The PDK used here is ASAP7 with modified .lib files: the timing, capacitance and power values were changed, while the .lef, .gds and wire RC files are unchanged. All results below are for the modified .lib, and differ from what the original PDK gives.

`src/rtl/midi_pkg.sv`:
```
// midi_pkg: MIDI status constants, serial timing default, message-length decode and FSM state types.
package midi_pkg;
    localparam int CLKS_PER_BIT_DEFAULT = 1600;
    localparam logic [7:0] NOTE_OFF         = 8'h80;
    localparam logic [7:0] NOTE_ON          = 8'h90;
    localparam logic [7:0] POLY_PRESSURE    = 8'hA0;
    localparam logic [7:0] CONTROL_CHANGE   = 8'hB0;
    localparam logic [7:0] PROGRAM_CHANGE   = 8'hC0;
    localparam logic [7:0] CHANNEL_PRESSURE = 8'hD0;
    localparam logic [7:0] PITCH_BEND       = 8'hE0;
    localparam logic [7:0] SYSEX            = 8'hF0;
    localparam logic [7:0] MTC_QUARTER      = 8'hF1;
    localparam logic [7:0] SONG_POSITION    = 8'hF2;
    localparam logic [7:0] SONG_SELECT      = 8'hF3;
    localparam logic [7:0] TIMING_CLOCK     = 8'hF8;
    typedef enum logic [1:0] {C_IDLE, C_STATUS, C_D1, C_D2} ctrl_state_t;
    typedef enum logic [1:0] {S_IDLE, S_START, S_DATA, S_STOP} ser_state_t;
    function automatic logic [1:0] msg_len(input logic [7:0] s);
        return !s[7] ? 2'd1 :
               (s[7:4] == PROGRAM_CHANGE[7:4] || s[7:4] == CHANNEL_PRESSURE[7:4] ||
                s == MTC_QUARTER || s == SONG_SELECT) ? 2'd2 :
               (s[7:4] != SYSEX[7:4] || s == SONG_POSITION) ? 2'd3 : 2'd1;
    endfunction
endpackage

```
`src/rtl/midi_uart_tx.sv`:
```
// midi_uart_tx: 8N1 LSB-first byte serializer; a new byte may be loaded in the last stop-bit cycle.
module midi_uart_tx import midi_pkg::*; #(
    parameter int CLKS_PER_BIT = CLKS_PER_BIT_DEFAULT
) (
    input  logic       CLOCK_50,
    input  logic       reset_n,
    input  logic       start,
    input  logic [7:0] data,
    output logic       tx,
    output logic       done,
    output logic       idle
);
    localparam int CW = CLKS_PER_BIT > 1 ? $clog2(CLKS_PER_BIT) : 1;
    localparam logic [CW-1:0] LAST = CW'(CLKS_PER_BIT - 1);
    ser_state_t state, nxt;
    logic [CW-1:0] cnt;
    logic [2:0] bit_idx;
    logic [7:0] sh;
    logic tick, load;
    always_comb begin
        tick = cnt == LAST;
        idle = state == S_IDLE;
        done = state == S_STOP && tick;
        load = start && (idle || done);
        tx = state == S_START ? 1'b0 : state == S_DATA ? sh[0] : 1'b1;
        nxt = state;
        if (load) nxt = S_START;
        else if (tick) nxt = state == S_START ? S_DATA : state == S_DATA ? (&bit_idx ? S_STOP : S_DATA) : S_IDLE;
    end
    always_ff @(posedge CLOCK_50 or negedge reset_n) begin
        if (!reset_n) begin
            state <= S_IDLE;
            cnt <= '0;
            bit_idx <= '0;
            sh <= '0;
        end else begin
            state <= nxt;
            cnt <= (idle || tick) ? '0 : cnt + 1'b1;
            if (load) sh <= data;
            else if (tick && state == S_DATA) begin
                sh <= sh >> 1;
                bit_idx <= bit_idx + 1'b1;
            end
        end
    end
endmodule

```
`src/rtl/midi_tx.sv`:
```
// midi_tx: MIDI message transmitter; message length derived from the status byte.
// Optional running-status suppression when MIDI_RUNNING_STATUS_EN is defined.
module midi_tx import midi_pkg::*; #(
    parameter int CLKS_PER_BIT = CLKS_PER_BIT_DEFAULT
) (
    input  logic       CLOCK_50,
    input  logic       reset_n,
    input  logic       msg_valid,
    output logic       msg_ready,
    input  logic [7:0] msg_status,
    input  logic [7:0] msg_data1,
    input  logic [7:0] msg_data2,
    output logic       MIDI_OUT,
    output logic       busy,
    output logic       byte_sent
);
    ctrl_state_t state, nxt, sel;
    logic [7:0] st, d1, d2, ser_byte;
    logic [1:0] len;
    logic accept, skip, ser_start, ser_done, ser_idle;
`ifdef MIDI_RUNNING_STATUS_EN
    logic [7:0] rs;
    // Channel-voice statuses set running status, F0-F7 clear it, real-time and raw bytes leave it.
    always_ff @(posedge CLOCK_50 or negedge reset_n) begin
        if (!reset_n) rs <= '0;
        else if (accept && msg_status[7]) rs <= msg_status[7:4] != 4'hF ? msg_status : msg_status[3] ? rs : '0;
    end
    assign skip = msg_status[7] && msg_status[7:4] != 4'hF && msg_status == rs;
`else
    assign skip = 1'b0;
`endif
    always_comb begin
        msg_ready = state == C_IDLE;
        busy = !msg_ready;
        accept = msg_valid && msg_ready;
        len = msg_len(st);
        nxt = state;
        if (accept) nxt = skip ? C_D1 : C_STATUS;
        else if (ser_done) nxt = state == C_STATUS ? (len >= 2'd2 ? C_D1 : C_IDLE) :
                                 (state == C_D1 && len == 2'd3) ? C_D2 : C_IDLE;
        // First byte launches from an idle serializer; later bytes chain in the final stop cycle.
        ser_start = ser_idle ? state != C_IDLE : ser_done && nxt != C_IDLE;
        sel = ser_idle ? state : nxt;
        ser_byte = sel == C_STATUS ? st : sel == C_D1 ? d1 : d2;
    end
    always_ff @(posedge CLOCK_50 or negedge reset_n) begin
        if (!reset_n) begin
            state <= C_IDLE;
            st <= '0;
            d1 <= '0;
            d2 <= '0;
        end else begin
            state <= nxt;
            if (accept) begin
                st <= msg_status;
                d1 <= msg_data1;
                d2 <= msg_data2;
            end
        end
    end
    midi_uart_tx #(.CLKS_PER_BIT(CLKS_PER_BIT)) u_ser (
        .CLOCK_50(CLOCK_50),
        .reset_n(reset_n),
        .start(ser_start),
        .data(ser_byte),
        .tx(MIDI_OUT),
        .done(ser_done),
        .idle(ser_idle)
    );
    assign byte_sent = ser_done;
endmodule

```
`config.mk`:
```
export PLATFORM = asap7
export DESIGN_NAME = midi_tx
export DESIGN_NICKNAME = d
export VERILOG_FILES = /design/src/rtl/midi_pkg.sv /design/src/rtl/midi_uart_tx.sv /design/src/rtl/midi_tx.sv
export SDC_FILE = /design/constraint.sdc
export NUM_CORES = 1
export LEC_CHECK = 0
export ABC_AREA = 0
export BC_NLDM_LIB_FILES = /design/modified/asap7sc7p5t_AO_RVT_FF_nldm_211120.lib /design/modified/asap7sc7p5t_INVBUF_RVT_FF_nldm_220122.lib /design/modified/asap7sc7p5t_OA_RVT_FF_nldm_211120.lib /design/modified/asap7sc7p5t_SIMPLE_RVT_FF_nldm_211120.lib /design/modified/asap7sc7p5t_SEQ_RVT_FF_nldm_220123.lib
export BUFFER_PORTS_ARGS = -buffer_cell BUFx2_ASAP7_75t_R
export CELL_PAD_IN_SITES_DETAIL_PLACEMENT = 1
export CELL_PAD_IN_SITES_GLOBAL_PLACEMENT = 2
export CORE_MARGIN = 1
export CORE_UTILIZATION = 34
export CORNER = BC
export CTS_CLUSTER_DIAMETER = 20
export DETAILED_ROUTE_END_ITERATION = 7
export GPL_TIMING_DRIVEN = 0
export PLACE_DENSITY = 0.76
export SYNTH_ARGS = -nofsm -noshare
export SYNTH_HDL_FRONTEND = slang
export SYNTH_SLANG_ARGS = --single-unit
```
`constraint.sdc`:
```
# times in ps, capacitances in fF
create_clock -name CLOCK_50 -period 320 [get_ports CLOCK_50]
set_input_delay 64 -clock CLOCK_50 [delete_from_list [all_inputs] [get_ports CLOCK_50]]
set_output_delay 64 -clock CLOCK_50 [all_outputs]
set_load 1 [all_outputs]
```
`asap7_excerpts/config.mk`:
```
# Excerpt of asap7/config.mk
# A value set with ?= is a default, which the design's own settings replace.
export DONT_USE_CELLS          = *x1p*_ASAP7* *xp*_ASAP7*
export DONT_USE_CELLS          += SDF* ICG*
export IO_PLACER_H             ?= M4
export IO_PLACER_V             ?= M5
export PLACE_DENSITY ?= 0.60
export MIN_ROUTING_LAYER       ?= M2
export MIN_CLK_ROUTING_LAYER   ?= M4
export MAX_ROUTING_LAYER       ?= M7
```
`asap7_excerpts/tech.lef`:
```
# Excerpt of asap7/lef/asap7_tech_1x_201209.lef
LAYER M2
  TYPE ROUTING ;
  DIRECTION HORIZONTAL ;
  WIDTH 0.018 ;
  PITCH 0.045 0.036 ;
END M2
LAYER M3
  TYPE ROUTING ;
  DIRECTION VERTICAL ;
  PITCH 0.036 ;
  WIDTH 0.018 ;
END M3
LAYER M4
  TYPE ROUTING ;
  DIRECTION HORIZONTAL ;
  PITCH 0.048 ;
  WIDTH 0.024 ;
END M4
LAYER M5
  TYPE ROUTING ;
  DIRECTION VERTICAL ;
  PITCH 0.048 ;
  WIDTH 0.024 ;
END M5
LAYER M6
  TYPE ROUTING ;
  DIRECTION HORIZONTAL ;
  PITCH 0.064 ;
  WIDTH 0.032 ;
END M6
LAYER M7
  TYPE ROUTING ;
  DIRECTION VERTICAL ;
  PITCH 0.064 ;
  WIDTH 0.032 ;
  TYPE ROUTING ;
  DIRECTION VERTICAL ;
END M7
# Excerpt of asap7/lef/asap7sc7p5t_28_R_1x_220121a.lef
SITE asap7sc7p5t
  CLASS CORE ;
  SIZE 0.054 BY 0.270 ;
END asap7sc7p5t
```
`asap7_excerpts/setRC.tcl`:
```
# Excerpt of asap7/setRC.tcl
# kohm/um and fF/um, for estimates until the routed wires are extracted.
set_layer_rc -layer M2 -resistance 4.62311E-02 -capacitance 1.84542E-01
set_layer_rc -layer M3 -resistance 3.63251E-02 -capacitance 1.53955E-01
set_layer_rc -layer M4 -resistance 2.03083E-02 -capacitance 1.89434E-01
set_layer_rc -layer M5 -resistance 1.93005E-02 -capacitance 1.71593E-01
set_layer_rc -layer M6 -resistance 1.18619E-02 -capacitance 1.76146E-01
set_layer_rc -layer M7 -resistance 1.25311E-02 -capacitance 1.47030E-01
set_wire_rc -signal -resistance 3.23151E-02 -capacitance 1.73323E-01
set_wire_rc -clock -resistance 5.13971E-02 -capacitance 1.44549E-01
```
`asap7_excerpts/modified/cells.lib`:
```
/* modified .lib: these are not the original PDK's values */
/* An excerpt, not the whole library; the values are the modified ones that the flow read. Cells:
   for some kinds of gate, the type with the most instances after synthesis of run 1. It also covers
   part of the worst setup path after layout of run 1. Delay tables are given for some arcs of that
   path, cut to the rows and columns near its slews and loads. Of an arc's conditions, only those
   that set its delay on the path are kept. The other tables are samples, cut to their first index
   points. All files have the units and conditions of the first. Other cells, attributes and tables
   are omitted. */
/* /design/modified/asap7sc7p5t_AO_RVT_FF_nldm_211120.lib (modified) */
library (asap7sc7p5t_AO_RVT_FF_nldm_211120) {
  delay_model : table_lookup;
  capacitive_load_unit (1,ff);
  leakage_power_unit : "1pW";
  time_unit : "1ps";
  voltage_unit : "1V";
  nom_voltage : 0.77;
  lu_table_template (delay_template_7x7_x1) {
    variable_1 : input_net_transition;
    variable_2 : total_output_net_capacitance;
  }
  power_lut_template (power_template_7x7_x1) {
    variable_1 : input_transition_time;
    variable_2 : total_output_net_capacitance;
  }
  cell (AO21x1_ASAP7_75t_R) {
    area : 0.08748;
    leakage_power () {
      value : 58.2307;
    }
    pin (Y) {
      direction : output;
      function : "(A1 * A2) + (B)";
      internal_power () {
        related_pin : "B";
        when : "(!A1 * !A2)";
        rise_power (power_template_7x7_x1) {
          index_1 ("5, 10, 20");
          index_2 ("0.72, 1.44, 2.88");
          values ( \
            "0.155704, 0.163029, 0.169381", \
            "0.148228, 0.154255, 0.16083", \
            "0.14385, 0.149314, 0.156257" \
          );
        }
      }
    }
    pin (A1) {
      direction : input;
      capacitance : 0.570407;
    }
    pin (A2) {
      direction : input;
      capacitance : 0.583439;
    }
    pin (B) {
      direction : input;
      capacitance : 0.583706;
    }
  }
  cell (AO21x2_ASAP7_75t_R) {
    area : 0.10206;
    pin (Y) {
      direction : output;
      function : "(A1 * A2) + (B)";
      timing () {
        related_pin : "B";
        timing_sense : positive_unate;
        timing_type : combinational;
        when : "(!A1 * !A2)";
        cell_rise (delay_template_7x7_x1) {
          index_1 ("10, 20, 40");
          index_2 ("1.44, 2.88");
          values ( \
            "14.1241, 16.4467", \
            "16.9624, 19.2729", \
            "20.6976, 23.0471" \
          );
        }
      }
    }
    pin (A1) {
      direction : input;
      capacitance : 0.570064;
    }
    pin (A2) {
      direction : input;
      capacitance : 0.584713;
    }
    pin (B) {
      direction : input;
      capacitance : 0.584946;
    }
  }
}
/* /design/modified/asap7sc7p5t_INVBUF_RVT_FF_nldm_220122.lib (modified) */
library (asap7sc7p5t_INVBUF_RVT_FF_nldm_211120) {
  lu_table_template (delay_template_7x7_x1) {
    variable_1 : input_net_transition;
    variable_2 : total_output_net_capacitance;
  }
  cell (BUFx2_ASAP7_75t_R) {
    area : 0.0729;
    leakage_power () {
      value : 68.7131;
    }
    pin (Y) {
      direction : output;
      function : "A";
    }
    pin (A) {
      direction : input;
      capacitance : 0.628976;
    }
  }
  cell (BUFx6f_ASAP7_75t_R) {
    area : 0.1458;
    pin (Y) {
      direction : output;
      function : "A";
      timing () {
        related_pin : "A";
        timing_sense : positive_unate;
        timing_type : combinational;
        cell_fall (delay_template_7x7_x1) {
          index_1 ("5, 10");
          index_2 ("2.88, 5.76, 11.52, 23.04");
          values ( \
            "11.4289, 13.0271, 15.713, 20.4777", \
            "13.0978, 14.6844, 17.3901, 22.1452" \
          );
        }
      }
    }
    pin (A) {
      direction : input;
      capacitance : 1.45314;
    }
  }
  cell (INVx1_ASAP7_75t_R) {
    area : 0.04374;
    leakage_power () {
      value : 15.6558;
    }
    pin (Y) {
      direction : output;
      function : "!A";
      timing () {
        related_pin : "A";
        timing_sense : negative_unate;
        timing_type : combinational;
        cell_rise (delay_template_7x7_x1) {
          index_1 ("5, 10");
          index_2 ("0.72, 1.44");
          values ( \
            "4.11845, 5.68443", \
            "5.29046, 7.01793" \
          );
        }
      }
    }
    pin (A) {
      direction : input;
      capacitance : 0.799948;
    }
  }
}
/* /design/modified/asap7sc7p5t_OA_RVT_FF_nldm_211120.lib (modified) */
library (asap7sc7p5t_OA_RVT_FF_nldm_211120) {
  lu_table_template (delay_template_7x7_x1) {
    variable_1 : input_net_transition;
    variable_2 : total_output_net_capacitance;
  }
  cell (OA211x2_ASAP7_75t_R) {
    area : 0.11664;
    pin (Y) {
      direction : output;
      function : "(A1 * B * C) + (A2 * B * C)";
      timing () {
        related_pin : "B";
        timing_sense : positive_unate;
        timing_type : combinational;
        when : "(A1 * A2 * C)";
        cell_fall (delay_template_7x7_x1) {
          index_1 ("5, 10, 20");
          index_2 ("5.76, 11.52, 23.04");
          values ( \
            "25.0974, 30.9249, 41.5338", \
            "26.3064, 32.1323, 42.7514", \
            "28.6879, 34.5545, 45.1722" \
          );
        }
      }
    }
    pin (A1) {
      direction : input;
      capacitance : 0.692692;
    }
    pin (A2) {
      direction : input;
      capacitance : 0.730136;
    }
    pin (B) {
      direction : input;
      capacitance : 0.559382;
    }
    pin (C) {
      direction : input;
      capacitance : 0.572494;
    }
  }
  cell (OAI22x1_ASAP7_75t_R) {
    area : 0.1458;
    leakage_power () {
      value : 46.8304;
    }
    pin (Y) {
      direction : output;
      function : "(!A1 * !A2) + (!B1 * !B2)";
    }
    pin (A1) {
      direction : input;
      capacitance : 1.53298;
    }
    pin (A2) {
      direction : input;
      capacitance : 1.70904;
    }
    pin (B1) {
      direction : input;
      capacitance : 1.41362;
    }
    pin (B2) {
      direction : input;
      capacitance : 1.59905;
    }
  }
}
/* /design/modified/asap7sc7p5t_SIMPLE_RVT_FF_nldm_211120.lib (modified) */
library (asap7sc7p5t_SIMPLE_RVT_FF_nldm_250407) {
  lu_table_template (delay_template_7x7) {
    variable_1 : input_net_transition;
    variable_2 : total_output_net_capacitance;
  }
  power_lut_template (power_template_7x7) {
    variable_1 : input_transition_time;
    variable_2 : total_output_net_capacitance;
  }
  cell (AND2x2_ASAP7_75t_R) {
    area : 0.08748;
    cell_leakage_power : 48.4364;
    leakage_power () {
      value : 48.4364;
    }
    pin (Y) {
      direction : output;
      function : "(A * B)";
      timing () {
        related_pin : "A";
        timing_sense : positive_unate;
        timing_type : combinational;
        cell_rise (delay_template_7x7) {
          index_1 ("5, 10, 20");
          index_2 ("1.44, 2.88, 5.76");
          values ( \
            "12.9006, 15.1096, 18.9201", \
            "13.7617, 15.9686, 19.774", \
            "15.2984, 17.517, 21.3338" \
          );
        }
      }
    }
    pin (A) {
      direction : input;
      capacitance : 0.723875;
    }
    pin (B) {
      direction : input;
      capacitance : 0.738574;
    }
  }
  cell (NAND2x1_ASAP7_75t_R) {
    area : 0.08748;
    cell_leakage_power : 55.4973;
    leakage_power () {
      value : 55.4973;
    }
    pin (Y) {
      direction : output;
      function : "(!A) + (!B)";
      timing () {
        related_pin : "A";
        timing_sense : negative_unate;
        timing_type : combinational;
        cell_rise (delay_template_7x7) {
          index_1 ("5, 10, 20");
          index_2 ("0.72, 1.44, 2.88");
          values ( \
            "9.46103, 11.9038, 16.6521", \
            "11.4607, 13.918, 18.6987", \
            "14.999, 17.9229, 22.8921" \
          );
        }
      }
    }
    pin (A) {
      direction : input;
      capacitance : 1.14372;
    }
    pin (B) {
      direction : input;
      capacitance : 1.14538;
    }
  }
  cell (NOR2x1_ASAP7_75t_R) {
    area : 0.08748;
    cell_leakage_power : 33.9459;
    leakage_power () {
      value : 33.9459;
    }
    pin (Y) {
      direction : output;
      function : "(!A * !B)";
      timing () {
        related_pin : "A";
        timing_sense : negative_unate;
        timing_type : combinational;
        cell_rise (delay_template_7x7) {
          index_1 ("5, 10, 20");
          index_2 ("0.72, 1.44, 2.88");
          values ( \
            "5.14832, 6.5817, 9.3852", \
            "6.07307, 7.5522, 10.3697", \
            "7.26445, 9.02797, 12.1587" \
          );
        }
      }
      internal_power () {
        related_pin : "B";
        rise_power (power_template_7x7) {
          index_1 ("5, 10, 20");
          index_2 ("0.72, 1.44");
          values ( \
            "0.926615, 0.94803", \
            "0.902807, 0.920565", \
            "0.8986, 0.90761" \
          );
        }
      }
    }
    pin (A) {
      direction : input;
      capacitance : 1.44896;
    }
    pin (B) {
      direction : input;
      capacitance : 1.46857;
    }
  }
  cell (OR3x1_ASAP7_75t_R) {
    area : 0.08748;
    cell_leakage_power : 47.3244;
    leakage_power () {
      value : 47.3244;
    }
    pin (Y) {
      direction : output;
      function : "(A) + (B) + (C)";
    }
    pin (A) {
      direction : input;
      capacitance : 0.745212;
    }
    pin (B) {
      direction : input;
      capacitance : 0.699033;
    }
    pin (C) {
      direction : input;
      capacitance : 0.736746;
    }
  }
  cell (OR4x2_ASAP7_75t_R) {
    area : 0.11664;
    pin (Y) {
      direction : output;
      function : "(A) + (B) + (C) + (D)";
      timing () {
        related_pin : "D";
        timing_sense : positive_unate;
        timing_type : combinational;
        cell_fall (delay_template_7x7) {
          index_1 ("10, 20");
          index_2 ("2.88, 5.76, 11.52");
          values ( \
            "26.41, 30.2878, 36.6419", \
            "27.494, 31.3745, 37.7335" \
          );
        }
      }
    }
    pin (A) {
      direction : input;
      capacitance : 0.748926;
    }
    pin (B) {
      direction : input;
      capacitance : 0.699926;
    }
    pin (C) {
      direction : input;
      capacitance : 0.697319;
    }
    pin (D) {
      direction : input;
      capacitance : 0.717875;
    }
  }
  cell (TIEHIx1_ASAP7_75t_R) {
    area : 0.04374;
    cell_leakage_power : 0.33729;
    leakage_power () {
      value : 0.33729;
    }
    pin (H) {
      direction : output;
      function : "1";
    }
  }
  cell (XOR2x2_ASAP7_75t_R) {
    area : 0.16038;
    cell_leakage_power : 110.404;
    leakage_power () {
      value : 110.404;
    }
    pin (Y) {
      direction : output;
      function : "(A * !B) + (!A * B)";
      timing () {
        related_pin : "A";
        timing_sense : non_unate;
        timing_type : combinational;
        cell_rise (delay_template_7x7) {
          index_1 ("5, 10, 20");
          index_2 ("1.44, 2.88");
          values ( \
            "16.1949, 18.0074", \
            "17.2236, 19.039", \
            "19.0127, 20.8297" \
          );
        }
      }
    }
    pin (A) {
      direction : input;
      capacitance : 1.3842;
    }
    pin (B) {
      direction : input;
      capacitance : 1.50362;
    }
  }
}
/* /design/modified/asap7sc7p5t_SEQ_RVT_FF_nldm_220123.lib (modified) */
library (asap7sc7p5t_SEQ_RVT_FF_nldm_220123) {
  lu_table_template (delay_template_7x7) {
    variable_1 : input_net_transition;
    variable_2 : total_output_net_capacitance;
  }
  power_lut_template (passive_power_template_7x1) {
    variable_1 : input_transition_time;
  }
  cell (DFFASRHQNx1_ASAP7_75t_R) {
    area : 0.37908;
    leakage_power () {
      value : 131.563;
    }
    pin (QN) {
      direction : output;
      function : "IQN";
      timing () {
        related_pin : "CLK";
        timing_sense : non_unate;
        timing_type : rising_edge;
        cell_fall (delay_template_7x7) {
          index_1 ("20, 40");
          index_2 ("5.76, 11.52");
          values ( \
            "74.6979, 93.8029", \
            "79.7967, 98.9134" \
          );
        }
      }
    }
    pin (CLK) {
      direction : input;
      capacitance : 0.69435;
      internal_power () {
        when : "(!D * !RESETN * !SETN * !QN)";
        rise_power (passive_power_template_7x1) {
          index_1 ("5, 10, 20");
          values ( \
            "0.49506, 0.487897, 0.480959" \
          );
        }
      }
    }
    pin (D) {
      direction : input;
      capacitance : 0.860332;
    }
    pin (RESETN) {
      direction : input;
      capacitance : 1.10801;
    }
    pin (SETN) {
      direction : input;
      capacitance : 1.60695;
    }
    ff (IQN,IQNN) {
      clear : "!SETN";
      clocked_on : "CLK";
      next_state : "!D";
      preset : "!RESETN";
    }
  }
}
```
(results with the modified .lib)
After elaboration in Yosys (flattened, before gate mapping)
Index checks and enable logic that the tools add are counted.
{"block": "word_totals", "input_bits": 27, "output_inout_bits": 4, "register_bits": 50, "elab_cells": 70}
{"block": "op_classes", "eq_ne": 15, "magnitude_cmp": 1, "n_reduce_logical": 21, "add_sub_neg": 2, "mux": 22, "bitwise": 1}
{"operator": "$mux W8", "n": 4}
{"operator": "$mux W2", "n": 13}
{"operator": "$eq A8 B8 Y1 const B", "n": 3}
{"operator": "$add A11 B1 Y11 const B", "n": 1}
{"operator": "$eq A11 B11 Y1 const B", "n": 1}
{"operator": "$mux W11", "n": 1}
{"operator": "$eq A2 B2 Y1 const B", "n": 5}
{"operator": "$eq A4 B4 Y1 const B", "n": 2}
{"operator": "$reduce_bool A2 Y1", "n": 4}
{"operator": "$eq A2 B1 Y1 const B", "n": 3}
{"operator": "$logic_and A1 B1 Y1", "n": 6}
{"operator": "$logic_or A1 B1 Y1", "n": 6}
{"operator": "$logic_not A2 Y1", "n": 2}
{"operator": "$mux W1", "n": 4}
{"operator": "$ne A4 B4 Y1 const B", "n": 1}
{"operator": "$add A3 B1 Y3 const B", "n": 1}
{"operator": "$reduce_and A3 Y1", "n": 1}
{"operator": "$ge A2 B2 Y1 const B", "n": 1}
{"operator": "$reduce_and A2 Y1", "n": 1}
{"operator": "$logic_not A1 Y1", "n": 1}
{"operator": "$not A1 Y1", "n": 1}

Logic depth before layout (Yosys ltp)
Gate-level depths: netlist of run 1.
{"block": "logic_depth", "ltp_word": 18, "mapped_depth": 10, "depth_no_buf": 8}

By module
A second synthesis of run 1 with hierarchy kept.
{"block": "unflattened", "hier_cells": 272, "hier_area_um2": 39.774}
{"mod": "midi_tx", "n_inst": 1, "cells_each": 148, "seq_area_each_um2": 9.856, "area_each_um2": 20.791}
{"mod": "midi_uart_tx", "n_inst": 1, "cells_each": 124, "seq_area_each_um2": 9.098, "area_each_um2": 18.983}

Worst setup path after synthesis of run 1
Ideal clock, no wire load.
{"block": "synth_path", "path_kind": "register to register", "startpoint": "register u_ser.cnt[0]", "endpoint": "register u_ser.sh[0]", "arrival_time_ps": 271.4, "setup_slack_ps": 30.4, "required_ps": 301.9, "path_buffers": 2, "period_less_slack_ps": 289.6, "path_stages_with_launch": 11, "setup_time_ps": 18.1, "cell_sequence": "DFFASRHQNx1 > OR5x1 > OR2x2 > BUFx6f > OR5x1 > OR4x2 > OA211x2 > OR3x1 > BUFx3 > OAI22x1 > AO21x2"}
{"block": "synth_via", "elab_chain_cells": 9, "word_cells_on_any_way": 17, "cone_classes": "eq/ne (3); mux (7); reduce/logical (7)"}
{"item": "start: declaration", "line": "midi_uart_tx.sv:16", "text": "logic [CW-1:0] cnt;"}
{"item": "start signal: assignment", "line": "midi_uart_tx.sv:38", "text": "cnt <= (idle || tick) ? '0 : cnt + 1'b1;"}
{"item": "$eq A11 B11 Y1 (*)", "line": "midi_uart_tx.sv:21", "text": "tick = cnt == LAST;"}
{"item": "$logic_and A1 B1 Y1", "line": "midi_uart_tx.sv:23", "text": "done = state == S_STOP && tick;"}
{"item": "$mux W2", "line": "midi_tx.sv:39", "text": "else if (ser_done) nxt = state == C_STATUS ? (len >= 2'd2 ? C_D1 : C_IDLE) :"}
{"item": "$mux W2", "line": "midi_tx.sv:38", "text": "if (accept) nxt = skip ? C_D1 : C_STATUS;"}
{"item": "$mux W2 or $reduce_bool A2 Y1 (tied branches)", "line": "midi_tx.sv:43, midi_tx.sv:42"}
{"item": "$eq A2 B2 Y1 or $logic_and A1 B1 Y1 (tied branches)", "line": "midi_tx.sv:44, midi_tx.sv:42"}
{"item": "$mux W8 or $mux W1 (tied branches)", "line": "midi_tx.sv:44, midi_tx.sv:42"}
{"item": "$mux W8 or $logic_and A1 B1 Y1 (tied branches)", "line": "midi_tx.sv:44, midi_uart_tx.sv:24"}
{"item": "$mux W8 or $reduce_bool A2 Y1 (tied branches)"}
{"item": "end signal: assignment", "line": "midi_uart_tx.sv:39", "text": "if (load) sh <= data;"}
{"item": "end signal: assignment", "line": "midi_uart_tx.sv:41", "text": "sh <= sh >> 1;"}
{"item": "end: declaration", "line": "midi_uart_tx.sv:18", "text": "logic [7:0] sh;"}
Every way passes the cells marked *; elsewhere a longest branch is shown, timed or not.
A chain may end at the register's enable or synchronous reset.

Worst setup path in the final report of run 1
Ends and elaborated chain as after synthesis.

The excerpt's cells in the synthesized netlist of run 1
{"lib_cell": "DFFASRHQNx1", "n": 50, "total_area_um2": 18.954}
{"lib_cell": "AO21x1", "n": 28, "total_area_um2": 2.449}
{"lib_cell": "NOR2x1", "n": 23, "total_area_um2": 2.012}
{"lib_cell": "AND2x2", "n": 17, "total_area_um2": 1.487}
{"lib_cell": "NAND2x1", "n": 11, "total_area_um2": 0.962}
{"lib_cell": "OR3x1", "n": 10, "total_area_um2": 0.875}
{"lib_cell": "INVx1", "n": 10, "total_area_um2": 0.437}
{"lib_cell": "BUFx2", "n": 9, "total_area_um2": 0.656}
{"lib_cell": "AO21x2", "n": 7, "total_area_um2": 0.714}
{"lib_cell": "OAI22x1", "n": 6, "total_area_um2": 0.875}
{"lib_cell": "XOR2x2", "n": 5, "total_area_um2": 0.802}
{"lib_cell": "OA211x2", "n": 5, "total_area_um2": 0.583}
{"lib_cell": "BUFx6f", "n": 2, "total_area_um2": 0.292}
{"lib_cell": "OR4x2", "n": 1, "total_area_um2": 0.117}
{"lib_cell": "TIEHIx1", "n": 1, "total_area_um2": 0.044}
{"lib_cell": "types not in the excerpt (19)", "n": 66, "total_area_um2": 7.509}
{"lib_cell": "all cells", "n": 251, "total_area_um2": 38.768}

Cell delays on the worst setup path of the routed design of run 1
Extracted parasitics: loads include the wires, and delays are computed at the effective capacitance, not at the whole load.
{"block": "layout_launch", "path_kind": "register to register", "launch_clock_arrival_ps": 45.3}
{"lib_cell": "DFFASRHQNx1", "arc": "CLK to QN", "edges": "rise to fall", "wire_delay_in_ps": 0.0, "in_slew_ps": 24.3, "fanout": 6, "load_fF": 6.16, "arc_delay_ps": 76.7, "t_out_ps": 122.0}
{"lib_cell": "OR5x1", "arc": "B to Y", "edges": "fall to fall", "wire_delay_in_ps": 0.8, "in_slew_ps": 54.0, "fanout": 4, "load_fF": 3.86, "arc_delay_ps": 35.4, "t_out_ps": 158.2}
{"lib_cell": "OR2x2", "arc": "B to Y", "edges": "fall to fall", "wire_delay_in_ps": 0.6, "in_slew_ps": 22.0, "fanout": 1, "load_fF": 1.48, "arc_delay_ps": 15.7, "t_out_ps": 174.5}
{"lib_cell": "BUFx6f", "arc": "A to Y", "edges": "fall to fall", "wire_delay_in_ps": 0.1, "in_slew_ps": 6.5, "fanout": 8, "load_fF": 9.56, "arc_delay_ps": 14.2, "t_out_ps": 188.7}
{"lib_cell": "OR5x1", "arc": "E to Y", "edges": "fall to fall", "wire_delay_in_ps": 2.1, "in_slew_ps": 14.1, "fanout": 2, "load_fF": 2.26, "arc_delay_ps": 28.8, "t_out_ps": 219.5}
{"lib_cell": "OR4x2", "arc": "D to Y", "edges": "fall to fall", "wire_delay_in_ps": 0.3, "in_slew_ps": 15.0, "fanout": 2, "load_fF": 4.08, "arc_delay_ps": 28.4, "t_out_ps": 248.2}
{"lib_cell": "OA211x2", "arc": "B to Y", "edges": "fall to fall", "wire_delay_in_ps": 0.3, "in_slew_ps": 15.1, "fanout": 5, "load_fF": 6.06, "arc_delay_ps": 27.5, "t_out_ps": 276.1}
{"lib_cell": "OR3x1", "arc": "B to Y", "edges": "fall to fall", "wire_delay_in_ps": 0.9, "in_slew_ps": 18.0, "fanout": 1, "load_fF": 0.81, "arc_delay_ps": 16.5, "t_out_ps": 293.4}
{"lib_cell": "BUFx3", "arc": "A to Y", "edges": "fall to fall", "wire_delay_in_ps": 0.0, "in_slew_ps": 6.9, "fanout": 6, "load_fF": 10.73, "arc_delay_ps": 20.1, "t_out_ps": 313.6}
{"lib_cell": "OAI22x1", "arc": "B1 to Y", "edges": "fall to rise", "wire_delay_in_ps": 0.5, "in_slew_ps": 22.1, "fanout": 1, "load_fF": 0.76, "arc_delay_ps": 9.7, "t_out_ps": 323.7}
{"lib_cell": "AO21x2", "arc": "B to Y", "edges": "rise to rise", "wire_delay_in_ps": 0.1, "in_slew_ps": 18.4, "fanout": 1, "load_fF": 1.03, "arc_delay_ps": 15.8, "t_out_ps": 339.7}
{"block": "layout_path_end", "arrival_time_ps": 339.8, "required_ps": 350.3, "setup_slack_ps": 10.5}

(results with the modified .lib)
==> results list, run 1 <==
* I/O pin count: 31
- Critical path fanouts, max: 8
- In the synthesized netlist the dominant register cell turns out to be DFFASRHQNx1.
* Placer congestion estimate: ~0.51
* Cell with the largest stage delay on the worst path: DFFASRHQNx1
- DRC viols: 0
* DRT iter0 DRCs: between 40 and 50
- Detail Placement HPWL: 568 um
* Setup repair after global routing missed its margin: false
* Post-synthesis cell area: ~39 sq um
- The largest single stage delay on the critical path is between 70 and 80 ps.
* Number of synthesized register bits: 50
- Total wirelength of the detailed-routed design: 774 um
- Number of buffers added by the clock tree synthesis step: 5
- Post-CTS timing repair inserted 0 buffers for setup.
- The detail route stage leaves a number of antenna-violating nets equal to 0.
- IR analysis of the VDD net gives a maximum drop of ~3.5 mV.
- Before CTS, the worst setup slack after placement is around 18 ps.
- Synthesis handed over a netlist of around 250 instances.
- Dividing the detail-routed wire length by the instance count gives 1.87 um.
* Number of buffers inserted by hold repair at cts: 0
- Setup slack on the critical path of the routed design comes to around 11 ps.
* M4 WL post-DR: 47 um
- After detailed routing, the wire length on M2 is between 300 and 400 um.
* Highest routed metal layer: M5
- Detailed routing placed a total of between 300 and 400 um of wire on M3.
- The clock drives 50 sinks.
* Clock skew after layout: about 3.4 ps
- Sequence of cells on the critical path: OR5x1 -> OR2x2 -> BUFx6f -> OR5x1 -> OR4x2 -> OA211x2 -> OR3x1 -> BUFx3 -> OAI22x1 -> AO21x2
- Share of synthesized registers carrying an async set or reset: 100%
- The first global-routing pass estimated about 1300 um of wire.
- Of the cells placed in the final design, the portion with a size suffix greater than 1 is between 30% and 40%.
- The longest clock path from root to sink contains 2 buffers.
- The critical path in this run is classified as reg -> reg.
- Across the run, the number of max-cap violations was 0.
* CTS root buffer: BUFx4
- Power, Total: between 0.7 and 0.8 mW
- Fin crit period: between 300 and 400 ps
- Element type at the critical path start: flop
- The die covers ~160 sq um.
- Outcome: finished clean
* Reg clk slew, reported paths: about 24 ps
- In this run the horizontal extent of the chip is approximately 13 um.
- Placed Cells incl. Taps: 408
* Cell mode on critical path: OR5x1
* Worst Path Buf+Inv: 2
* Number of nets in the layout: around 360
* Worst slew margin relative to its limit: about 28%
- At the worst endpoint, the arrival time is 340 ps.
* Via count of the first global-routing pass: roughly 2.6k
- Clock tree from TritonCTS: built
* Setup Viol. Count Final: 0
* Fmax: 3230 MHz
- On the critical path the largest part of the delay comes from simple AND/OR/NAND/NOR gates.
* Initial DRT Pass Iterations: 3
- The later pin in the worst-skew pair is clocked with a latency of 45 ps.
* Hold violation count in the final report: 0
- For this block, the via count after detailed routing is between 2k and 3k.
- Total negative setup slack: 0 ps
- From bottom edge to top edge, the die measures 12.7 um.
- The count of cells in the finished layout, fillers not included, comes to about 420.
- For this design the static power due to leakage is between 15 and 20 nW.
* Number of standard-cell rows in the floorplan: 39
* H-Tree Level Count: 2
* Filler cell count in the final layout: slightly below 700
- Of the synthesized area, sequential elements account for 48.9%.
- Count of synthesis-stage warnings from yosys: 1
- The initial utilization of the core area, before any placement, comes to around a third.
- Inserted Diodes: 0
- Period utilisation layout: around 97%
* # port buffers: 30
* Max-slew violations: 0
* Placed inst area: about 45 sq um
* Post-synthesis to final-layout area growth: 18.7%
- Worst Path Required: 350 ps
* Total power per unit cell area: 15700 mW/mm^2
* Worst hold-check path type: in -> reg
- After detailed routing, the number of vias per cell comes to around 6.3.
- Core Region: approximately 110 sq um
- Capturing element type of the critical path: flop
* Actual transition at the worst max-transition pin: between 200 and 250 ps
- Total global routing track utilization: 6.07%
* Post-synthesis cell type count: 34
- Global routing finished with a remaining overflow of 0.
- The finished cells cover ~46 sq um.
- PostCTS Resize Cnt: 0
* Pin count of the biggest net entering global routing: slightly above 50
- Post-synthesis average cell area: ~0.15 sq um
synthesized netlist by cell type (all sizes together) (5+ instances only):
cell type | count | area [sq um]
AOI21 | 11 | 1.28
DFFASRHQN | 50 | 19.0
AND2 | 17 | 1.49
OA21 | 5 | 0.510
OAI22 | 6 | 0.875
XOR2 | 5 | 0.802
OR4 | 7 | 0.729
NOR2 | 23 | 2.01
INV | 11 | 0.496
AND3 | 16 | 1.40
OR2 | 5 | 0.437
OAI21 | 6 | 0.700
AO21 | 35 | 3.16
OA211 | 5 | 0.583
NAND2 | 12 | 1.11
BUF | 13 | 1.12
OR3 | 10 | 0.875
worst register-to-register path, delay by kind of cell, from the launching register on:
kind,cells,stage delay [ps]
AND/OR/NAND/NOR,5,129
flip-flops,1,77
AO/OA/AOI/OAI,3,54
buffers and inverters,2,34
flip-flops by register name, summed over array words and instances (netlist names):
register       cells
u_ser.bit_idx      3
d2                 8
st                 8
u_ser.sh           8
u_ser.cnt         11
d1                 8
u_ser.state        2
state              2
worst paths after layout:
check | start | end | slack, ps | cells after the start
min reg2reg | u_ser.sh[7] | u_ser.sh[7] | 52 | 2
min | msg_data1[1] | d1[1] | 24 | 2
max reg2reg | u_ser.cnt[0] | u_ser.sh[0] | 11 | 10
min in group asynchronous | reset_n | st[2] | 48 | 1
max in group asynchronous | reset_n | u_ser.cnt[8] | 224 | 1
max | u_ser.cnt[0] | u_ser.sh[0] | 11 | 10
stage by stage:
step                      hold slack (ps)  utilization (%)
after floorplan                      43.2                -
after global placement               49.2             40.5
after detailed placement             50.5             40.5
after CTS                            22.1             41.1
after global routing                 21.2             41.1
final                                23.6             41.1
placed cells by master (no fill, tap or decap), types with 6 or more instances in the layout:
cell type and instances:
AO21x1 28, NAND2x1 11, AND2x2 17, AND3x1 16, OAI22x1 6, AO21x2 7, NOR2x1 23, OR3x1 10
BUFx2 39, OR4x1 6, TIEHIx1 50, INVx1 10, AOI21x1 11, DFFASRHQNx1 50, OAI21x1 6
kinds of logic after synthesis:
logic type | after synthesis | share of synthesized area (%)
xor gates and xnor gates | 6 | 2.48
AOI/OAI and AO/OA | 74 | 21.2
buffers and inverters | 24 | 4.17
DFF | 50 | 48.9
and+or+nand+nor | 96 | 23.1
other | 1 | 0.113
metal layers:
metal	up-vias	track usage [%]
M4	22	1.99
M2	1496	13.4
M5	0	2.03
M3	94	12.3
M6	0	0
M1	994	-
M7	-	0
area by class of cell:
| class | count | area (sq um) | share of cell area, % |
|---|---|---|---|
| Buffer | 13 | 1.12 | 2.44 |
| Inverter | 11 | 0.496 | 1.08 |
| Tie cell | 50 | 2.19 | 4.75 |
| Sequential cell | 50 | 19.0 | 41.2 |
| Clock buffer | 5 | 0.510 | 1.11 |
| Clock inverter | 2 | 0.146 | 0.317 |
| Timing Repair Buffer | 30 | 2.19 | 4.75 |
| Multi-Input combinational cell | 176 | 18.2 | 39.4 |
| Tap cell | 78 | 2.27 | 4.94 |
report_power, final:
part | internal, mW | switching (mW) | total, mW | leakage, nW
sequential | 0.361 | 0.0474 | 0.409 | 4.00
clock | 0.0483 | 0.0961 | 0.144 | 0.348
combinational | 0.0963 | 0.0716 | 0.168 | 11.0
(Power assumes the default switching activity.)
==> run 2, diff against run 1 <==
Settings changed: CORE_ASPECT_RATIO set to 1.1.
(results with the modified .lib)
==> results list, run 2 (synthesized netlist as in run 1, its figures left out) <==
- At the end of routability-driven placement, the weighted congestion stood at just over 0.5.
* Pre-CTS setup slack: between 15 and 20 ps
* Filler cell count in the final layout: ~710
- Critical register-to-register path endpoint: u_ser.sh[2]
- Max-slew violations: 0
- Setup repair after global routing left no endpoint under its margin.
- After routing, the total negative slack on setup checks comes to 0 ps.
* Number of buffers added by the clock tree synthesis step: 5
* Pin count of the biggest net entering global routing: 51
- Of all nets on the critical path, the largest fanout is 8.
- Between clock sinks in the finished design, the worst skew comes to between 3 and 4 ps.
* Capturing element type of the critical path: flop
- In this run the critical register-to-register path is launched from u_ser.cnt[0].
- The clock passes through at most 2 buffers.
- Actual transition at the worst max-transition pin: about 210 ps
- Effective utilization at floorplan: about a third
- For this run, design rule violations remaining after detail routing come to 0.
* PostCTS Resize Cnt: 0
- CTS root buffer: BUFx4
- Setup violations remaining at the end of the flow were counted as 0.
- The H-tree was split into 2 levels.
* Top register by number of flip-flops: u_ser.cnt
- Global-route wire length before repair: 1260 um
- For this run, the share of the core covered by cells in the final layout is just over 40%.
- Hold violation count in the final report: 0
- Post-synthesis to final-layout area growth: 19.2%
- Headroom to the max-slew limit came out at about a third.
- Total wirelength of the detailed-routed design: 769 um
- Of the cells placed in the final design, the portion with a size suffix greater than 1 is a little under a third.
- Highest-count cells in the layout ignoring fill and taps: DFFASRHQNx1, TIEHIx1, BUFx2, AO21x1, NOR2x1
- DRT iter0 DRCs: slightly below 70
- Summing over every cut layer, the via total after detailed routing is around 2.6k.
- The total overflow left after global routing is 0.
* Worst Path Required: 350 ps
* Leakage power total: around 15 nW
- Worst path setup slack after routing: about 12 ps
- Dividing the detail-routed wire length by the instance count gives 1.84 um.
- Counting instances, the worst hold path has a depth of 2.
* Reg-to-reg slack, setup: 12 ps
- Dividing total power by cell area gives a power density of approximately 16000 mW/mm^2.
* Worst hold-check path type: in -> reg
- Summing all flip-flop and latch instances after layout gives roughly 19 sq um.
- Arrival time at the worst endpoint: about 340 ps
- Fmax: 3240 MHz
* # port buffers: 30
- At the later pin of the worst-skew pair, clock insertion delay measures 45 ps.
- The die is 13.2 um tall.
* Detail Placement HPWL: 579 um
* Core Region: between 100 and 150 sq um
- The die is 12.2 um wide.
* Total die area: 161 sq um
- The register with the most flip-flops in the layout has 11 of them.
- Total setup buffers inserted after CTS: 0
* Number of standard-cell rows in the floorplan: just over 40
- Number of buffers inserted by hold repair at cts: 0
- Before antenna repair, the detailed router went through 3 iterations.
- Using the TritonRoute via totals, the vias-per-cell ratio works out to ~6.3.
- Clock-pin slew was measured on the worst setup and hold paths at between 20 and 25 ps.
- The worst path uses between 90% and 100% of the clock period.
- Clock tree from TritonCTS: built
* Area used by multi-input combinational logic: 18.2 sq um
- Pin placement for this block handled 31 I/O pins.
- The critical path in this run is classified as reg -> reg.
- The number of global-route vias before repair was between 2k and 3k.
- Critical path endpoint: u_ser.sh[2]
- The tool flagged a number of max-cap violations equal to 0.
* Peak supply drop: slightly below 4 mV
* Inserted Diodes: 0
- Worst reg-to-reg path cell count: 10
- Outcome: finished clean
- The final layout contains 364 nets.
* Clk sinks: 50
- After layout, the design draws a total of 0.725 mW.
- STA classifies the critical path startpoint as a flop.
- Fin crit period: between 300 and 400 ps
- Final hold analysis gives a worst-case slack of ~23 ps.
* Total global routing track utilization: between 6 and 7%
- Crit path from: u_ser.cnt[0]
- The detail route stage leaves a number of antenna-violating nets equal to 0.
-- run 2: cell types whose count changed in the layout (fill, tap and decap cells not counted), sizes merged --
cell and change:
BUF +2, INV -2
-- run 2: metal layers --
metal / wire length (um) / track usage, % / part of all wire [%]
M2: 309 / 12.5 / 40
M3: 405 / 13.2 / 53
M4: 37 / 1.86 / 4.8
M5: 17 / 1.86 / 2.2
M6: 0 / 0 / 0
M7: 0 / 0 / 0
-- run 2: area by class of cell --
type / instances / area share (%)
tap: 82 / 5.18
tie: 50 / 4.73
multi-input combinational: 176 / 39.3
inverter: 11 / 1.07
buffer: 13 / 2.43
timing repair buffer: 30 / 4.73
sequential: 50 / 41.0
clock buffer: 7 / 1.55
-- run 2: metrics by stage --
stage	cells	instance area, sq um
4_1_cts	419	46.2
6_report	419	46.2
3_5_place_dp	412	45.5
5_1_grt	419	46.2
3_3_place_gp	412	45.5
2_1_floorplan	300	40.9
-- run 2: where the power goes --
| part | total, mW | switching [mW] | internal (mW) |
|---|---|---|---|
| clock | 0.150 | 0.0908 | 0.0587 |
| combinational | 0.167 | 0.0710 | 0.0963 |
| sequential | 0.409 | 0.0473 | 0.361 |
| total | 0.725 | 0.209 | 0.516 |
-- run 2: worst min-delay path by stage --
stage	start	end
2_1_floorplan	reset_n	d1[0]
3_3_place_gp	u_ser.sh[7]	u_ser.sh[7]
3_5_place_dp	u_ser.sh[7]	u_ser.sh[7]
4_1_cts	msg_data2[0]	d2[0]
5_1_grt	msg_data1[1]	d1[1]
6_report	msg_data2[0]	d2[0]
-- run 2: worst max-delay path, stage by stage, from the launching register on --
cell	delay, ps
DFFASRHQNx1	77
OR5x1	35
OR2x2	16
BUFx6f	15
OR5x1	29
OR4x2	28
OA211x2	27
OR3x1	17
BUFx3	20
OAI22x1	9
AO21x2	15
==> run 3, diff against run 2 <==
Settings changed: SETUP_SLACK_MARGIN set to 50.0.
(results with the modified .lib)
==> results list, run 3 (synthesized netlist as in run 1, its figures left out) <==
- For this configuration, the core starts out at a cell density of between 30 and 40%.
- Worst Path Required: ~350 ps
- The worst setup path is of the reg -> reg kind.
- Highest-count cells in the layout ignoring fill and taps: DFFASRHQNx1, TIEHIx1, BUFx2, AO21x1, NOR2x1
* Hold violation count in the final report: 0
- Peak supply drop: about 4 mV
- The later pin in the worst-skew pair is clocked with a latency of 46 ps.
- With fillers left out, the area of the finished cells amounts to around 48 sq um.
* Number of nets in the layout: 385
- Clock-pin slew was measured on the worst setup and hold paths at approximately 24 ps.
* H-Tree Level Count: 2
- # port buffers: 30
* Share of the core filled with cells: between 40 and 50%
* Max reg flops: 11
- Period utilisation layout: a little under nine tenths
- The worst setup path is launched from a flop.
- Using the TritonRoute via totals, the vias-per-cell ratio works out to approximately 6.0.
- STA puts the critical path data arrival time at 302 ps.
- Amount of wire on M3 after detailed routing: slightly above 400 um
* Setup repair after global routing missed its margin: true
- Total negative setup slack: 0 ps
- At the pin with the least slew margin, the transition time is about 210 ps.
- For this design the ratio of total power to cell area is roughly 15000 mW/mm^2.
* Worst hold-check path type: in -> reg
- DRT iter0 DRCs: 64
- Across every metal layer, demand over resource in global routing totals 6.23%.
* M4 WL post-DR: 35 um
- In this run the remaining antenna-violating nets after routing total 0.
* Core Region: about 110 sq um
- Clock skew after layout: slightly below 4 ps
* Cell with the largest stage delay on the worst path: DFFASRHQNx1
* Top register by number of flip-flops: u_ser.cnt
- 31 I/O pins were placed.
- Highest routed metal layer: M5
* Leakage power total: 17.9 nW
- Inserted Diodes: 0
* Sequence of cells on the critical path: OR5x1 -> OR2x2 -> BUFx6f -> OR5x1 -> OR4x2 -> NAND3x2 -> NAND2x2 -> OA221x2 -> AOI21x1
- Number of buffers on the longest clock path: 2
* Number of buffers inserted by hold repair at cts: 0
- TritonCTS built the clock tree.
- Pin count of the biggest net entering global routing: 51
- The clock net in this run drives a total of 50 sinks.
- The worst pin sits at a relative slew slack of between 30% and 40%.
- Setup violations remaining at the end of the flow were counted as 0.
- In this run the worst path has a maximum fanout of 8.
* Routed M2 length: a little over 300 um
- DRC viols: 0
* Initial DRT Pass Iterations: 3
* Worst path setup slack after routing: approximately 48 ps
- The max-slew violation total from the final report came to 0.
- From bottom edge to top edge, the die measures approximately 13 um.
- The die covers 161 sq um.
- For this run, the slowest stage of the critical path takes around 62 ps.
- Outcome: finished clean
- Global routing finished with a remaining overflow of 0.
- For this block, the via count after detailed routing is 2625.
* Number of buffers added by the clock tree synthesis step: 5
* Share of post-route cells with drive strength above 1: 34.6%
- Detail Placement HPWL: between 500 and 600 um
- The die is ~12 um wide.
* Mean routed wirelength per cell: about 1.8 um
- Fmax: between 3000 and 4000 MHz
- Max-cap violations in this run came to 0.
* Placer congestion estimate: around 0.52
* Placed inst area: around 46 sq um
* CTS root buffer: BUFx4
- Post-synthesis to final-layout area growth: 24.4%
* Cell mode on critical path: OR5x1
* Power, Total: a little over 0.7 mW
- Timing analysis after detailed placement gives a worst setup slack of between 15 and 20 ps.
- STA classifies the critical path endpoint as a flop.
* Via count of the first global-routing pass: 2717
- The first global-routing pass estimated about 1300 um of wire.
* Total wirelength of the detailed-routed design: 775 um
- Number of standard-cell rows in the floorplan: 41
* Fin crit period: about 270 ps
run 3: cell type report:
| type | count | area, sq um |
|---|---|---|
| fillers | 721 | 64.2 |
| inverters | 11 | 0.510 |
| repair buffers | 51 | 4.04 |
| plain buffers | 13 | 1.21 |
| tie cells | 50 | 2.19 |
| multi-input cells | 176 | 18.3 |
| well taps | 82 | 2.39 |
| clock inverters | 2 | 0.146 |
| flip-flops and latches | 50 | 19.0 |
| clock buffers | 5 | 0.510 |
run 3: per-stage QoR:
stage	cells	hold slack, ps
floorplan	300	43.2
CTS	435	22.5
detailed placement	412	48.8
finish	440	22.8
global route	440	21.4
global placement	412	48.9
run 3: timing repair:
action | 4_1_cts | 5_1_grt
setup buffers | 16 | 5
pin swaps | 9 | 5
gates cloned | 0 | 0
setup endpoints to repair | 11 | 9
resized for setup | 2 | 2
run 3: routing by layer:
layer  vias up  GRT usage [%]
M1        1035              -
M2        1498           13.3
M3          73           13.2
M4          19           1.88
M5           0           2.01
M6           0              0
M7           -              0
run 3: critical path, delay by kind of cell (launching register included):
family | cells | cell delay, ps
flops | 1 | 62
buf+inv | 1 | 12
simple gates | 6 | 143
compound gates | 2 | 37
run 3: final timing paths:
check	slack, ps	to	cells past startpoint	startpoint
worst max-delay path	48	u_ser.sh[6]	9	u_ser.cnt[3]
worst min-delay path	23	d2[0]	2	msg_data2[0]
worst max register to register	48	u_ser.sh[6]	9	u_ser.cnt[3]
worst min register to register	50	u_ser.sh[7]	2	u_ser.sh[7]
max in group asynchronous	226	u_ser.cnt[4]	1	reset_n
min in group asynchronous	49	d2[5]	1	reset_n
run 3: where the power goes:
group,switching (mW),internal [mW]
Combinational,0.0773,0.102
Clock,0.0954,0.0483
Sequential,0.0429,0.361
